[src/rtl/alu_wide_seq_pkg.sv]
// Shared ALU and processor-flag definitions: byte/wide widths, oper encodings,
// flag indices and the wide-to-byte oper mapping used by the sequencer.
package alu_wide_seq_pkg;

  localparam int BYTE_W  = 8;
  localparam int WIDE_W  = 16;
  localparam int OPER_W  = 4;
  localparam int FLAGS_W = 4;

  localparam int FLAG_C = 0;
  localparam int FLAG_Z = 1;
  localparam int FLAG_N = 2;
  localparam int FLAG_V = 3;

  typedef enum logic [OPER_W-1:0] {
    OP_ADD = 4'd0,
    OP_ADC = 4'd1,
    OP_SUB = 4'd2,
    OP_SBC = 4'd3,
    OP_CMP = 4'd4,
    OP_AND = 4'd5,
    OP_ORR = 4'd6,
    OP_XOR = 4'd7,
    OP_LSR = 4'd8
  } oper_e;

  // Byte oper issued in the first cycle of a wide op; cmp runs as a plain sub.
  function automatic logic [OPER_W-1:0] first_op(input logic [OPER_W-1:0] op);
    case (op)
      OP_CMP:  return OP_SUB;
      default: return op;
    endcase
  endfunction

  // Byte oper issued in the second cycle; arithmetic chains through the carry.
  function automatic logic [OPER_W-1:0] second_op(input logic [OPER_W-1:0] op);
    case (op)
      OP_ADD, OP_ADC:         return OP_ADC;
      OP_SUB, OP_SBC, OP_CMP: return OP_SBC;
      default:                return op;
    endcase
  endfunction

endpackage

[src/rtl/alu_wide_seq.sv]
// Sequencer running 16-bit ops as two passes through the external 8-bit alu,
// chaining carry between halves and merging the byte results and flags.
module alu_wide_seq
  import alu_wide_seq_pkg::*;
(
  input  logic               clk,
  input  logic               rst,
  input  logic               start,
  input  logic [OPER_W-1:0]  oper,
  input  logic [WIDE_W-1:0]  a_in,
  input  logic [WIDE_W-1:0]  b_in,
  input  logic [FLAGS_W-1:0] proc_flags_in,
  output logic               busy,
  output logic               done,
  output logic [WIDE_W-1:0]  out,
  output logic [FLAGS_W-1:0] proc_flags_out,
  output logic [OPER_W-1:0]  alu_oper,
  output logic [BYTE_W-1:0]  alu_a,
  output logic [BYTE_W-1:0]  alu_b,
  output logic [FLAGS_W-1:0] alu_flags_in,
  input  logic [BYTE_W-1:0]  alu_out,
  input  logic [FLAGS_W-1:0] alu_flags_out
);

  typedef enum logic [1:0] {S_IDLE, S_FIRST, S_SECOND, S_DONE} state_e;

  state_e             state;
  logic [OPER_W-1:0]  lat_oper;
  logic [WIDE_W-1:0]  lat_a;
  logic [WIDE_W-1:0]  lat_b;
  logic [FLAGS_W-1:0] lat_flags;
  logic [BYTE_W-1:0]  first_out;
  logic               first_c;

  logic               in_lsr;
  logic [WIDE_W-1:0]  merged;
  logic [WIDE_W-1:0]  final_out;
  logic [FLAGS_W-1:0] final_flags;
  logic [FLAGS_W-1:0] second_flags;
  logic               unused_alu_flags;

  // Only C is consumed from the alu; Z and the rest are owned by this block.
  assign unused_alu_flags = ^alu_flags_out;
  assign in_lsr = (lat_oper == OP_LSR);

  // Merge is evaluated during SECOND, when alu_out holds the second byte.
  always_comb begin
    merged       = in_lsr ? {first_out, first_c, alu_out[BYTE_W-2:0]}
                          : {alu_out, first_out};
    final_out    = merged;
    final_flags  = lat_flags;
    final_flags[FLAG_Z] = (merged == '0);
    second_flags = lat_flags;
    second_flags[FLAG_C] = alu_flags_out[FLAG_C];
    case (lat_oper)
      OP_ADD, OP_ADC, OP_SUB, OP_SBC, OP_LSR:
        final_flags[FLAG_C] = alu_flags_out[FLAG_C];
      OP_CMP: begin
        final_out           = out;
        final_flags[FLAG_C] = alu_flags_out[FLAG_C];
      end
      OP_AND, OP_ORR, OP_XOR: final_flags[FLAG_C] = lat_flags[FLAG_C];
      default: begin
        final_out   = out;
        final_flags = lat_flags;
      end
    endcase
  end

  // NOTE: sequential state uses non-blocking assignments only, so every
  // register samples values from before the edge regardless of statement order.
  always_ff @(posedge clk) begin
    if (rst) begin
      state          <= S_IDLE;
      busy           <= 1'b0;
      done           <= 1'b0;
      out            <= '0;
      proc_flags_out <= '0;
      alu_oper       <= OP_ADD;
      alu_a          <= '0;
      alu_b          <= '0;
      alu_flags_in   <= '0;
      lat_oper       <= OP_ADD;
      lat_a          <= '0;
      lat_b          <= '0;
      lat_flags      <= '0;
      first_out      <= '0;
      first_c        <= 1'b0;
    end else begin
      done <= 1'b0;
      case (state)
        S_IDLE, S_DONE: begin
          if (start) begin
            lat_oper     <= oper;
            lat_a        <= a_in;
            lat_b        <= b_in;
            lat_flags    <= proc_flags_in;
            alu_oper     <= first_op(oper);
            alu_a        <= (oper == OP_LSR) ? a_in[WIDE_W-1:BYTE_W] : a_in[BYTE_W-1:0];
            alu_b        <= (oper == OP_LSR) ? b_in[WIDE_W-1:BYTE_W] : b_in[BYTE_W-1:0];
            alu_flags_in <= proc_flags_in;
            busy         <= 1'b1;
            state        <= S_FIRST;
          end else begin
            state <= S_IDLE;
          end
        end
        S_FIRST: begin
          first_out    <= alu_out;
          first_c      <= alu_flags_out[FLAG_C];
          alu_oper     <= second_op(lat_oper);
          alu_a        <= in_lsr ? lat_a[BYTE_W-1:0] : lat_a[WIDE_W-1:BYTE_W];
          alu_b        <= in_lsr ? lat_b[BYTE_W-1:0] : lat_b[WIDE_W-1:BYTE_W];
          alu_flags_in <= second_flags;
          state        <= S_SECOND;
        end
        S_SECOND: begin
          out            <= final_out;
          proc_flags_out <= final_flags;
          done           <= 1'b1;
          busy           <= 1'b0;
          state          <= S_DONE;
        end
        default: state <= S_IDLE;
      endcase
    end
  end

endmodule

[config.mk]
export PLATFORM = ihp-sg13g2
export DESIGN_NAME = alu_wide_seq
export DESIGN_NICKNAME = d
export VERILOG_FILES = /design/src/rtl/alu_wide_seq_pkg.sv /design/src/rtl/alu_wide_seq.sv
export SDC_FILE = /design/constraint.sdc
export NUM_CORES = 1
export LEC_CHECK = 0
export BUFFER_PORTS_ARGS = -buffer_cell sg13g2_buf_4
export CAP_MARGIN = 20
export CORE_MARGIN = 20
export CORE_UTILIZATION = 35
export DETAILED_ROUTE_END_ITERATION = 12
export PLACE_DENSITY = 0.58
export SLEW_MARGIN = 0
export SYNTH_ARGS = -nofsm -noshare
export SYNTH_HDL_FRONTEND = slang
export SYNTH_SLANG_ARGS = --single-unit
[constraint.sdc]
create_clock -name clk -period 1.07 [get_ports clk]
set_input_delay 0.0535 -clock clk [delete_from_list [all_inputs] [get_ports clk]]
set_output_delay 0.0535 -clock clk [all_outputs]
set_load 0.01 [all_outputs]
; ---- Yosys cells after proc, flatten, opt, wreduce, memory -nomap -nowiden
; Cells that the tools add are included.
[word_totals]
wordCells = 66
ff_bits = 97
inputBits = 55
output_inout_bits = 46
[classes]
reduce_logical = 15
n_mux = 22
n_eq_ne = 14
[op_table]
columns = cell, count
row1 = 8-bit two-way mux, 6
row2 = 8-bit one-hot mux with 2 select lines, 2
row3 = 4-bit one-hot mux with 2 select lines, 3
row4 = "4-bit by 3-bit == test with 1-bit output, second input constant", 5
row5 = 16-bit zero test, 1
row6 = 16-bit two-way mux, 1
row7 = 4-bit two-way mux, 3
row8 = 9-bit OR reduction, 1
row9 = "4-bit by 2-bit == test with 1-bit output, second input constant", 2
row10 = "4-bit == test, second input constant", 2
row11 = 2-bit AND reduction, 4
row12 = 8-bit OR reduction, 1
row13 = 2-bit one-hot mux with 3 select lines, 1
row14 = 6-bit OR reduction, 1
row15 = 1-bit two-way mux, 5
row16 = "2-bit == test, second input constant", 2
row17 = "4-bit by 1-bit == test with 1-bit output, second input constant", 1
row18 = 4-bit zero test, 1
row19 = 2-bit nonzero test, 2
row20 = 2-bit OR reduction, 2
row21 = 3-bit OR reduction, 1
row22 = "2-bit by 1-bit == test with 1-bit output, second input constant", 1
row23 = 2-bit zero test, 1
row24 = "2-bit inequality test, second input constant", 1
row25 = 1-bit one-hot mux with 2 select lines, 1

; ---- Logic depth before layout (Yosys ltp)
; Gate-level depths: netlist of the first run.
[depth]
ltp_word = 4
ltp_mapped = 8
ltp_nobuf = 5

; ---- Least setup slack after synthesis of the first run
; OpenSTA, ideal clock, no wires.
[synth_path]
path_kind = reg-to-reg
from = register lat_oper[0]
to = register alu_a[0]
t_arrival_ns = 0.895
required_time_ns = 0.944
synth_period_minus_slack_ns = 1.021
setup_ns = 0.126
stages_incl_launch_ff = 9
path_slack_ns = 0.049
path_buffers = 3
cell_sequence = dfrbpq_1 -> buf_16 -> nor3_2 -> nand2_2 -> buf_8 -> buf_16 -> mux2_1 -> a22oi_1 -> o21ai_1
[synth_between]
elab_chain_cells = 3
[synth_rtl]
columns = element, line
row1 = "start, declared", alu_wide_seq.sv:28  ; logic [OPER_W-1:0] lat_oper;
row2 = "start signal, assigned", alu_wide_seq.sv:94  ; lat_oper <= oper;
row3 = 4-bit == test, alu_wide_seq.sv:44  ; assign in_lsr = (lat_oper == OP_LSR);
row4 = 8-bit two-way mux, alu_wide_seq.sv:112  ; alu_a <= in_lsr ? lat_a[BYTE_W-1:0] : lat_a[WIDE_W-1:BYTE_W];
row5 = 8-bit one-hot mux with 2 select lines, alu_wide_seq.sv:91  ; case (state)
row6 = "end signal, assigned", alu_wide_seq.sv:99  ; alu_a <= (oper == OP_LSR) ? a_in[WIDE_W-1:BYTE_W] : a_in[BYTE_W-1:0];
row7 = "end signal, assigned", alu_wide_seq.sv:112
row8 = "end, declared", alu_wide_seq.sv:18  ; output logic [BYTE_W-1:0] alu_a,
; No other way between the ends.
; A chain may end at the register's enable or synchronous reset.

; ---- Worst setup path in the final report of the first run
[layout_path]
from = register lat_oper[0]
to = register alu_b[0]
[layout_between]
elab_chain_cells = 3
[layout_rtl]
columns = element, line
row1 = 4-bit == test, alu_wide_seq.sv:44
row2 = 8-bit two-way mux, alu_wide_seq.sv:113  ; alu_b <= in_lsr ? lat_b[BYTE_W-1:0] : lat_b[WIDE_W-1:BYTE_W];
row3 = 8-bit one-hot mux with 2 select lines, alu_wide_seq.sv:91
row4 = "end signal, assigned", alu_wide_seq.sv:100  ; alu_b <= (oper == OP_LSR) ? b_in[WIDE_W-1:BYTE_W] : b_in[BYTE_W-1:0];
row5 = "end signal, assigned", alu_wide_seq.sv:113
row6 = "end, declared", alu_wide_seq.sv:19  ; output logic [BYTE_W-1:0] alu_b,
; No other way between the ends.

==> reports/qor.yml, run 1 <==
leakagePower_uw: 0.881
fanout_violations: 1
row_count: 42
cp.required_ps: 1250
clkTransAtPathRegs_ps: 30
endpoint_kind: "flop"
synthSimpleGateAreaFrac_pct: 20.4
yosysUniqueCellTypes: 32
io_pins: 101
metal4_usage_pct: 0
drt_drc_violations_left: 0
nFillCells: 1435
die_h_um: 203
top_usage_layer: "Metal2"
synth_comb_area_leader: "simple AND/OR/NAND/NOR gates"
vias_per_cell: 5.24
start_util_pct: 35.9
first_pass_iters: 4
maxSlewHeadroom_pct: 91.2
cts.sinks: 97
timing.hold.ws_ps: 45.2
cp-start-kind: "flop"
overflow: 0
finClkSkew_ps: 4.77
grt_use_metal2_pct: 17.0
dieArea_mm2: 0.0410
io_buffers: 97
reg2reg_depth: 7
violations: "fanout limit"
avgSynthCellArea_um2: 17.5
report.final.slew_viol_count: 0
globalRoutemetal3Util_pct: 10.3
grt_max_degree: 17
setup.worst_path.start: "lat_oper[0]$_SDFFE_PP0P_"
crit_end: "alu_b[0]$_SDFFE_PP0P_"
dp_hpwl_um: 15300
period_share_pct: 100
die_w_um: 203
stdcell_count: 844
cts_buffers: 17
synth_area_mm2: 0.00925
criticalPathCategory: "reg -> reg"
final-setup-viol-count: 0
synth_mux_area_share_pct: 9.71
clock-root-buffer: "buf_8"
layout_commonest_cell: "buf_4"
r2r_slack_ps: 0.2
critical_path_arrival_ps: 1250
first_global_vias: 4775
ys_warn_count: 1
synth_xor_area_share_pct: 0
antenna_found_initial: 0
r2r-end: "alu_b[0]$_SDFFE_PP0P_"
hp-class: "in -> reg"
grt_usage_pct: 6.63
nets: 886
synth_flop_cell: "dfrbpq_1"
grt_pass1_wl_um: 31400
synth_compound_area_share_pct: 10.5
drt_iter0_drc: 137
num_antenna_cells: 0
rsz0062_at_grt: "yes"
status: "complete, but fails checks"
area_delta_synth_final_pct: 44.2
dp_slack_ps: -37.2
vdd_ir_drop_max_v: 0.0169
most-common-layout-cells: "buf_4, nand2_1, tiehi"
worst_slew_pin_slew_ps: 222
synth.largest_area_cell: "dfrbpq_1"
maxCapViolCount: 0
syn-instance-count: 530
ys_seq_elements: 97
wirelength_um: 19800
synth_top_area_share_pct: 51.4
insertion_delay_ps: 300
cts_tree: "built"
clockBufferDepth: 2
htree_num_levels: 4
synthTopCellsByArea: "dfrbpq_1, mux2_1, nand2_1"
wl_per_cell_um: 23.5
dr_total_vias: 4420
critPathMaxFanout: 5
r2r_start: "lat_oper[0]$_SDFFE_PP0P_"
fmax_ghz: 0.935
worst_slack_ps: 0.231
gp_congestion: 0.542
hold_viol_final: 0
taps: 0
coreArea_mm2: 0.0258
whs_path_depth: 5
fin_crit_ps: 1070
drtAntennaViolNets: 0
placed_cells: 754
drive_gt1_share_pct: 21.2
p_per_area_mw_per_mm2: 779
ys_seq_area_share_pct: 51.4
[layout make-up]
class / instances / area [um2] / share of cell area, %
multi-input cells: 383 / 3780 / 28.3
repair buffers: 231 / 3250 / 24.4
inverters: 4 / 21.8 / 0.163
tie cells: 97 / 704 / 5.28
clock buffers: 17 / 749 / 5.62
flip-flops and latches: 97 / 4760 / 35.7
clock inverters: 15 / 81.6 / 0.612
[power breakdown]
group,switching [uW],internal [uW]
combinational,679,834
clock,1140,2280
sequential,130,5330
[synthesized netlist by cell type, types with 2 or more instances]
| master | count |
|---|---|
| mux2_1 | 44 |
| nand3_1 | 3 |
| nor2_1 | 54 |
| nor4_1 | 8 |
| buf_4 | 12 |
| buf_8 | 10 |
| buf_1 | 11 |
| and3_1 | 3 |
| nor2b_2 | 2 |
| a22oi_1 | 17 |
| nor3_1 | 28 |
| nand2_1 | 105 |
| dfrbpq_1 | 97 |
| mux2_2 | 5 |
| buf_16 | 3 |
| buf_2 | 8 |
| o21ai_1 | 23 |
| nor3_2 | 2 |
| inv_1 | 4 |
| a21oi_1 | 61 |
| nand2b_1 | 19 |
[per-stage QoR]
stage                     instance area, um2  util [%]  TNS, ps  power (uW)
after global placement                 11500      44.8        0        6840
after floorplan                         9950         -        0        6260
after CTS                              13300      51.6        0       10500
after global routing                   13300      51.8    -1370       10800
final                                  13300      51.8        0       10400
after detailed placement               11500      44.8    -75.7        6860
[worst min-delay path by stage]
stage                           startpoint                        to
final                              oper[0]  alu_oper[0]$_SDFFE_PP0P_
after floorplan           alu_flags_out[0]      first_c$_SDFFE_PP0P_
after global placement             b_in[4]     lat_b[4]$_SDFFE_PP0P_
after CTS                          oper[0]  alu_oper[0]$_SDFFE_PP0P_
after global routing               oper[0]  alu_oper[0]$_SDFFE_PP0P_
after detailed placement          a_in[10]    lat_a[10]$_SDFFE_PP0P_
[routing by layer]
| layer | part of all wire, % | wire (um) | vias up |
|---|---|---|---|
| Metal5 | 0 | 0 | - |
| Metal4 | 1.3 | 262 | 0 |
| Metal3 | 43 | 8560 | 66 |
| Metal2 | 56 | 11000 | 1961 |
| Metal1 | - | - | 2393 |
[worst max-delay path: stages (launching register included)]
cell      delay (ps)
dfrbpq_2         190
nor3_2           110
nand2_2          130
buf_16           110
buf_1             80
mux2_2           150
a22oi_1          110
o21ai_1           60
[timing repair]
action                     CTS  global route
setup buffers                7             1
setup endpoints to repair   29            63
hold buffers                51             0
hold endpoints to repair    56             0
gates resized for setup      5            10
pin swaps                    2            11
[state kept, by name (all words and copies together), names as in the netlist]
name            cells
first_c             1
lat_b              16
proc_flags_out      4
lat_flags           4
lat_a              16
first_out           8
alu_a               8
state               2
out                16
lat_oper            4
done                1
alu_b               8
busy                1
alu_flags_in        4
alu_oper            4
[kinds of logic (layout without fill, tap and decap cells)]
logic type,count (synthesis),after routing
AOI/OAI and AO/OA,103,103
buffers and inverters,49,267
DFF,97,97
muxes,49,49
other,1,97
and+or+nand+nor,231,231
Note: power is estimated with default switching activity, not from simulation.
==> run 2: changes to the inputs <==
==> constraint.sdc (replaced) <==
create_clock -name clk -period 0.9 [get_ports clk]
set_input_delay 0.045 -clock clk [delete_from_list [all_inputs] [get_ports clk]]
set_output_delay 0.045 -clock clk [all_outputs]
set_load 0.01 [all_outputs]
==> reports/qor.yml, run 2 (same netlist as run 1, synthesis figures left out) <==
grt_max_degree: 17  # unchanged
setup_tns_ps: -8610  # -8610 ps
num_antenna_cells: 0  # unchanged
cts_buffers: 17  # unchanged
overflow: 0  # unchanged
vias_per_cell: 5.21  # -0.54%
worst_slack_ps: -191  # -191 ps
critical_path_arrival_ps: 1250  # about the same
final-setup-viol-count: 82  # +82
io_pins: 101  # unchanged
wl_per_cell_um: 24.4  # +3.7%
fmax_ghz: 0.917  # -1.9%
rsz0062_at_grt: "yes"
first_pass_iters: 4  # unchanged
drtAntennaViolNets: 0  # unchanged
period_share_pct: 121  # +21 points
slowest_delay_ps: 200  # about the same
endpoint_kind: "flop"
cpMostUsedCell: "buf_8"
hp-class: "in -> reg"
area_delta_synth_final_pct: 62.6
cts_tree: "built"
fin_crit_ps: 1090  # +21.0 ps
path_cells: "nor3_2 -> nand2_2 -> buf_8 -> buf_8 -> mux2_1 -> nor2_1 -> nor3_1"
p_per_area_mw_per_mm2: 871  # +12%
clockBufferDepth: 2  # unchanged
maxSlewHeadroom_pct: 87.3  # -3.8 points
io_buffers: 97  # unchanged
crit_buf_inv: 2  # unchanged
first_global_vias: 5021  # +5.2%
htree_num_levels: 4  # unchanged
grt_usage_pct: 6.90  # +0.27 points
dieArea_mm2: 0.0410  # unchanged
dr_total_vias: 4594  # +3.9%
fanout_violations: 1  # unchanged
drt_iter0_drc: 193  # +41%
layout_commonest_cell: "buf_4"
clkTransAtPathRegs_ps: 30  # about the same
worst_slew_pin_slew_ps: 318  # +96.5 ps
finClkSkew_ps: 9.48  # +4.71 ps
coreArea_mm2: 0.0258  # unchanged
start_util_pct: 35.9  # unchanged
timing.hold.ws_ps: 20.2  # -25.0 ps
taps: 0  # unchanged
insertion_delay_ps: 300  # about the same
criticalPathCategory: "reg -> reg"
cp-start-kind: "flop"
antenna_found_initial: 0  # unchanged
crit_family: "simple AND/OR/NAND/NOR gates"
crit_path_top_delay_cell: "dfrbpq_2"
drt_drc_violations_left: 0  # unchanged
drive_gt1_share_pct: 43.0  # +22 points
clock-root-buffer: "buf_8"
vdd_ir_drop_max_v: 0.0168  # -0.61%
maxCapViolCount: 0  # unchanged
nets: 924  # +4.3%
top_regs: "lat_a (16), lat_b (16), out (16)"
die_h_um: 203  # unchanged
most-common-layout-cells: "buf_4, tiehi, dfrbpq_1"
dp_hpwl_um: 16000  # +3.9%
violations: "fanout limit, setup timing"
gp_congestion: 0.553  # +2.0%
cp.required_ps: 1060  # -190 ps
status: "complete, but fails checks"
cts.sinks: 97  # unchanged
leakagePower_uw: 0.813  # -7.6%
row_count: 42  # unchanged
critPathMaxFanout: 6  # +1
grt_pass1_wl_um: 33000  # +5.1%
die_w_um: 203  # unchanged
hold_viol_final: 0  # unchanged
wirelength_um: 21500  # +8.4%
report.final.slew_viol_count: 0  # unchanged
## run 2: cell count changes in the layout (fill, tap and decap cells not counted), moves of 15 or more
cell / delta
nand2_2: +79
nor3_1: -15
a21oi_1: -45
a21oi_2: +45
nor3_2: +15
nand2_1: -79
nor2_2: +22
buf_8: +17
nor2_1: -22
## run 2: worst min-delay path, stage by stage
cell and delay (ps):
buf_4 60, buf_1 90, nand2_2 40, a21oi_2 50
## run 2: final cells by class
class,count,area [um2]
timing repair buffer,269,4170
inverter,4,21.8
tie,97,704
multi-input combinational,383,4550
fill,1339,10700
clock inverter,15,81.6
clock buffer,17,749
sequential,97,4760
## run 2: power breakdown
group | switching (uW) | internal (uW)
clock | 1380 | 2710
combinational | 1050 | 1450
sequential | 165 | 6340
total | 2600 | 10500
## run 2: final timing paths
| check | start | end | slack [ps] | depth (start not counted) |
|---|---|---|---|---|
| setup reg to reg | lat_oper[0]$_SDFFE_PP0P_ | out[8]$_SDFFE_PP0P_ | -190 | 7 |
| setup / recovery | lat_oper[0]$_SDFFE_PP0P_ | out[8]$_SDFFE_PP0P_ | -190 | 7 |
| hold reg to reg | lat_a[7]$_SDFFE_PP0P_ | lat_a[7]$_SDFFE_PP0P_ | 290 | 2 |
| hold / removal | oper[3] | lat_oper[3]$_SDFFE_PP0P_ | 20 | 4 |
## run 2: what timing repair did
item,in CTS,in global routing
setup buffers,22,10
gates cloned,0,0
hold buffers,47,1
hold endpoints to repair,52,1
pin swaps,57,44
endpoints found under the setup margin,91,94
resized for setup,116,99
## run 2: per-stage QoR
step / worst slack [ps] / cell area [um2] / utilization, % / instances / power (uW)
finish: -191 / 15000 / 58.4 / 882 / 13100
global route: -258 / 15000 / 58.4 / 882 / 13600
CTS: -116 / 14400 / 56.0 / 877 / 12900
detailed placement: -318 / 11800 / 45.9 / 777 / 8240
global placement: -342 / 11800 / 45.9 / 777 / 8220
floorplan: -91.6 / 10300 / - / 626 / 7630
## run 2: layer usage
layer	part of all wire (%)	global-route usage (%)	routed length (um)
Metal2	55	17.3	11800
Metal3	43	10.9	9280
Metal4	2.2	0.107	478
Metal5	0	0	0
==> run 3: changes to the inputs <==
--- a/config.mk
+++ b/config.mk
@@ -10,8 +10,9 @@
 export CORE_MARGIN = 20
 export CORE_UTILIZATION = 35
 export DETAILED_ROUTE_END_ITERATION = 12
-export PLACE_DENSITY = 0.58
+export PLACE_DENSITY = 0.56
 export SLEW_MARGIN = 0
 export SYNTH_ARGS = -nofsm -noshare
 export SYNTH_HDL_FRONTEND = slang
 export SYNTH_SLANG_ARGS = --single-unit
+export TNS_END_PERCENT = 50
==> constraint.sdc (replaced) <==
create_clock -name clk -period 1.4 [get_ports clk]
set_input_delay 0.07 -clock clk [delete_from_list [all_inputs] [get_ports clk]]
set_output_delay 0.07 -clock clk [all_outputs]
set_load 0.01 [all_outputs]
==> reports/qor.yml, run 3 (same netlist as run 1, synthesis figures left out) <==
status: "complete, but fails checks"
violations: "fanout limit"
reg2reg_depth: 6  # -1
metal3_length_um: 8410  # -9.3%
setup_tns_ps: 0  # +8610 ps
r2r_start: "lat_oper[0]$_SDFFE_PP0P_"
first_global_vias: 4710  # -6.2%
dp_hpwl_um: 15000  # -6.0%
num_antenna_cells: 0  # unchanged
grt_max_degree: 17  # unchanged
antenna_found_initial: 0  # unchanged
regArea_mm2: 0.00475  # -0.19%
clkTransAtPathRegs_ps: 30  # about the same
drtAntennaViolNets: 0  # unchanged
overflow: 0  # unchanged
cts_buffers: 17  # unchanged
layout_commonest_cell: "nand2_1"
fanout_violations: 1  # unchanged
drt_drc_violations_left: 0  # unchanged
cts_resized: 0  # -100%
report.final.slew_viol_count: 0  # unchanged
wirelength_um: 19200  # -11%
path_cells: "nor3_2 -> nand2_2 -> buf_1 -> mux2_1 -> nor2_1 -> nor3_1"
grt_usage_pct: 6.40  # -0.50 points
clockBufferDepth: 2  # unchanged
htree_num_levels: 4  # unchanged
maxCapViolCount: 0  # unchanged
final-setup-viol-count: 0  # -100%
fin_crit_ps: 1260  # +167 ps
cp.required_ps: 1560  # +500 ps
whs_path_depth: 4  # unchanged
min_to: "lat_flags[1]$_SDFFE_PP0P_"
nFillCells: 1499  # +12%
total_power_uw: 7820  # -40%
insertion_delay_ps: 300  # about the same
multi_input_area_mm2: 0.00376  # -17%
drive_gt1_share_pct: 17.3  # -26 points
critPathMaxFanout: 8  # +2
gp_congestion: 0.551  # -0.29%
r2r_slack_ps: 140  # +330 ps
slowest_delay_ps: 230  # +30 ps
vias_per_cell: 5.25  # +0.87%
io_buffers: 97  # unchanged
wl_per_cell_um: 23.5  # -3.7%
cts.sinks: 97  # unchanged
maxSlewHeadroom_pct: 89.4  # +2.1 points
row_count: 42  # unchanged
taps: 0  # unchanged
start_util_pct: 35.9  # unchanged
worst_slew_pin_slew_ps: 266  # -52.5 ps
first_pass_iters: 4  # unchanged
crit_buf_inv: 1  # -1
leakagePower_uw: 0.894  # +9.9%
wl_metal4_um: 127  # -73%
area_delta_synth_final_pct: 38.6
rsz0062_at_grt: "no"
fmax_ghz: 0.795  # -13%
p_per_area_mw_per_mm2: 610  # -30%
die_w_um: 203  # unchanged
most-common-layout-cells: "nand2_1, buf_4, dfrbpq_1, tiehi, a21oi_1"
dr_total_vias: 4303  # -6.3%
critical_path_arrival_ps: 1420  # +170 ps
clock-root-buffer: "buf_8"
criticalPathCategory: "reg -> reg"
hold_viol_final: 0  # unchanged
r2r-end: "out[0]$_SDFFE_PP0P_"
crit_family: "simple AND/OR/NAND/NOR gates"
hp-class: "in -> reg"
grt_pass1_wl_um: 30500  # -7.6%
drt_iter0_drc: 128  # -34%
cts_setup_buffers: 0  # -100%
routed.top_layer: "Metal4"
cts_hold_buf: 50  # +6.4%
crit_path_top_delay_cell: "dfrbpq_1"
die_h_um: 203  # unchanged
nets: 861  # -6.8%
dieArea_mm2: 0.0410  # unchanged
coreArea_mm2: 0.0258  # unchanged
finClkSkew_ps: 7.28  # -2.19 ps
cts_tree: "built"
vdd_ir_drop_max_v: 0.00617  # -63%
top_regs: "lat_a (16), lat_b (16), out (16)"
hp-start: "start"
io_pins: 101  # unchanged
endpoint_kind: "flop"
period_share_pct: 89.8  # -31 points
cp-start-kind: "flop"
wl_metal2_um: 10700  # -9.0%
-- run 3: cell count changes in the layout (fill, tap and decap cells not counted), moves of 22 or more --
cell / before / now
nor2_2: 23 / 1
a21oi_2: 46 / 1
nand2_2: 80 / 1
nand2_1: 26 / 105
buf_8: 32 / 6
a21oi_1: 16 / 61
nor2_1: 32 / 54
-- run 3: through the flow --
step	cells	utilization [%]	setup slack, ps	hold slack (ps)	instance area, um2
2_1_floorplan	626	-	379	176	9950
3_3_place_gp	737	43.4	178	246	11200
3_5_place_dp	737	43.4	145	250	11200
4_1_cts	819	49.8	137	129	12800
5_1_grt	819	49.8	31.2	147	12800
6_report	819	49.8	142	147	12800
-- run 3: how the worst max path moves through the flow --
stage                                  start                     to  slack, ps  depth (start not counted)
finish              lat_oper[0]$_SDFFE_PP0P_    out[0]$_SDFFE_PP0P_        140                          6
global route        lat_oper[0]$_SDFFE_PP0P_    out[0]$_SDFFE_PP0P_         30                          6
CTS                 lat_oper[0]$_SDFFE_PP0P_    out[0]$_SDFFE_PP0P_        140                          6
detailed placement  lat_oper[0]$_SDFFE_PP0P_    out[0]$_SDFFE_PP0P_        150                          6
global placement    lat_oper[0]$_SDFFE_PP0P_    out[0]$_SDFFE_PP0P_        180                          6
floorplan           lat_oper[0]$_SDFFE_PP0P_  alu_a[0]$_SDFFE_PP0P_        380                          8
-- run 3: per-layer routing --
metal / global-route usage, % / up-vias
Metal4: 0 / 0
Metal5: 0 / -
Metal1: - / 2345
Metal3: 10.1 / 35
Metal2: 16.1 / 1923
-- run 3: area by class of cell --
| type | instances | share of cell area [%] |
|---|---|---|
| Sequential cell | 97 | 37.0 |
| Multi-Input combinational cell | 383 | 29.3 |
| Timing Repair Buffer | 206 | 21.5 |
| Clock buffer | 17 | 5.84 |
| Tie cell | 97 | 5.49 |
| Clock inverter | 15 | 0.637 |
| Inverter | 4 | 0.170 |
-- run 3: worst register-to-register path, delay by kind of cell, from the launching register on --
kind	cells	stage delay [ps]
AND/OR/NAND/NOR	4	500
flip-flops	1	230
multiplexers	1	180
buffers and inverters	1	220
-- run 3: report_power, final --
part           total [uW]  switching (uW)  internal [uW]
Combinational        1030             488            545
Clock                2620             876           1740
Sequential           4170             100           4070
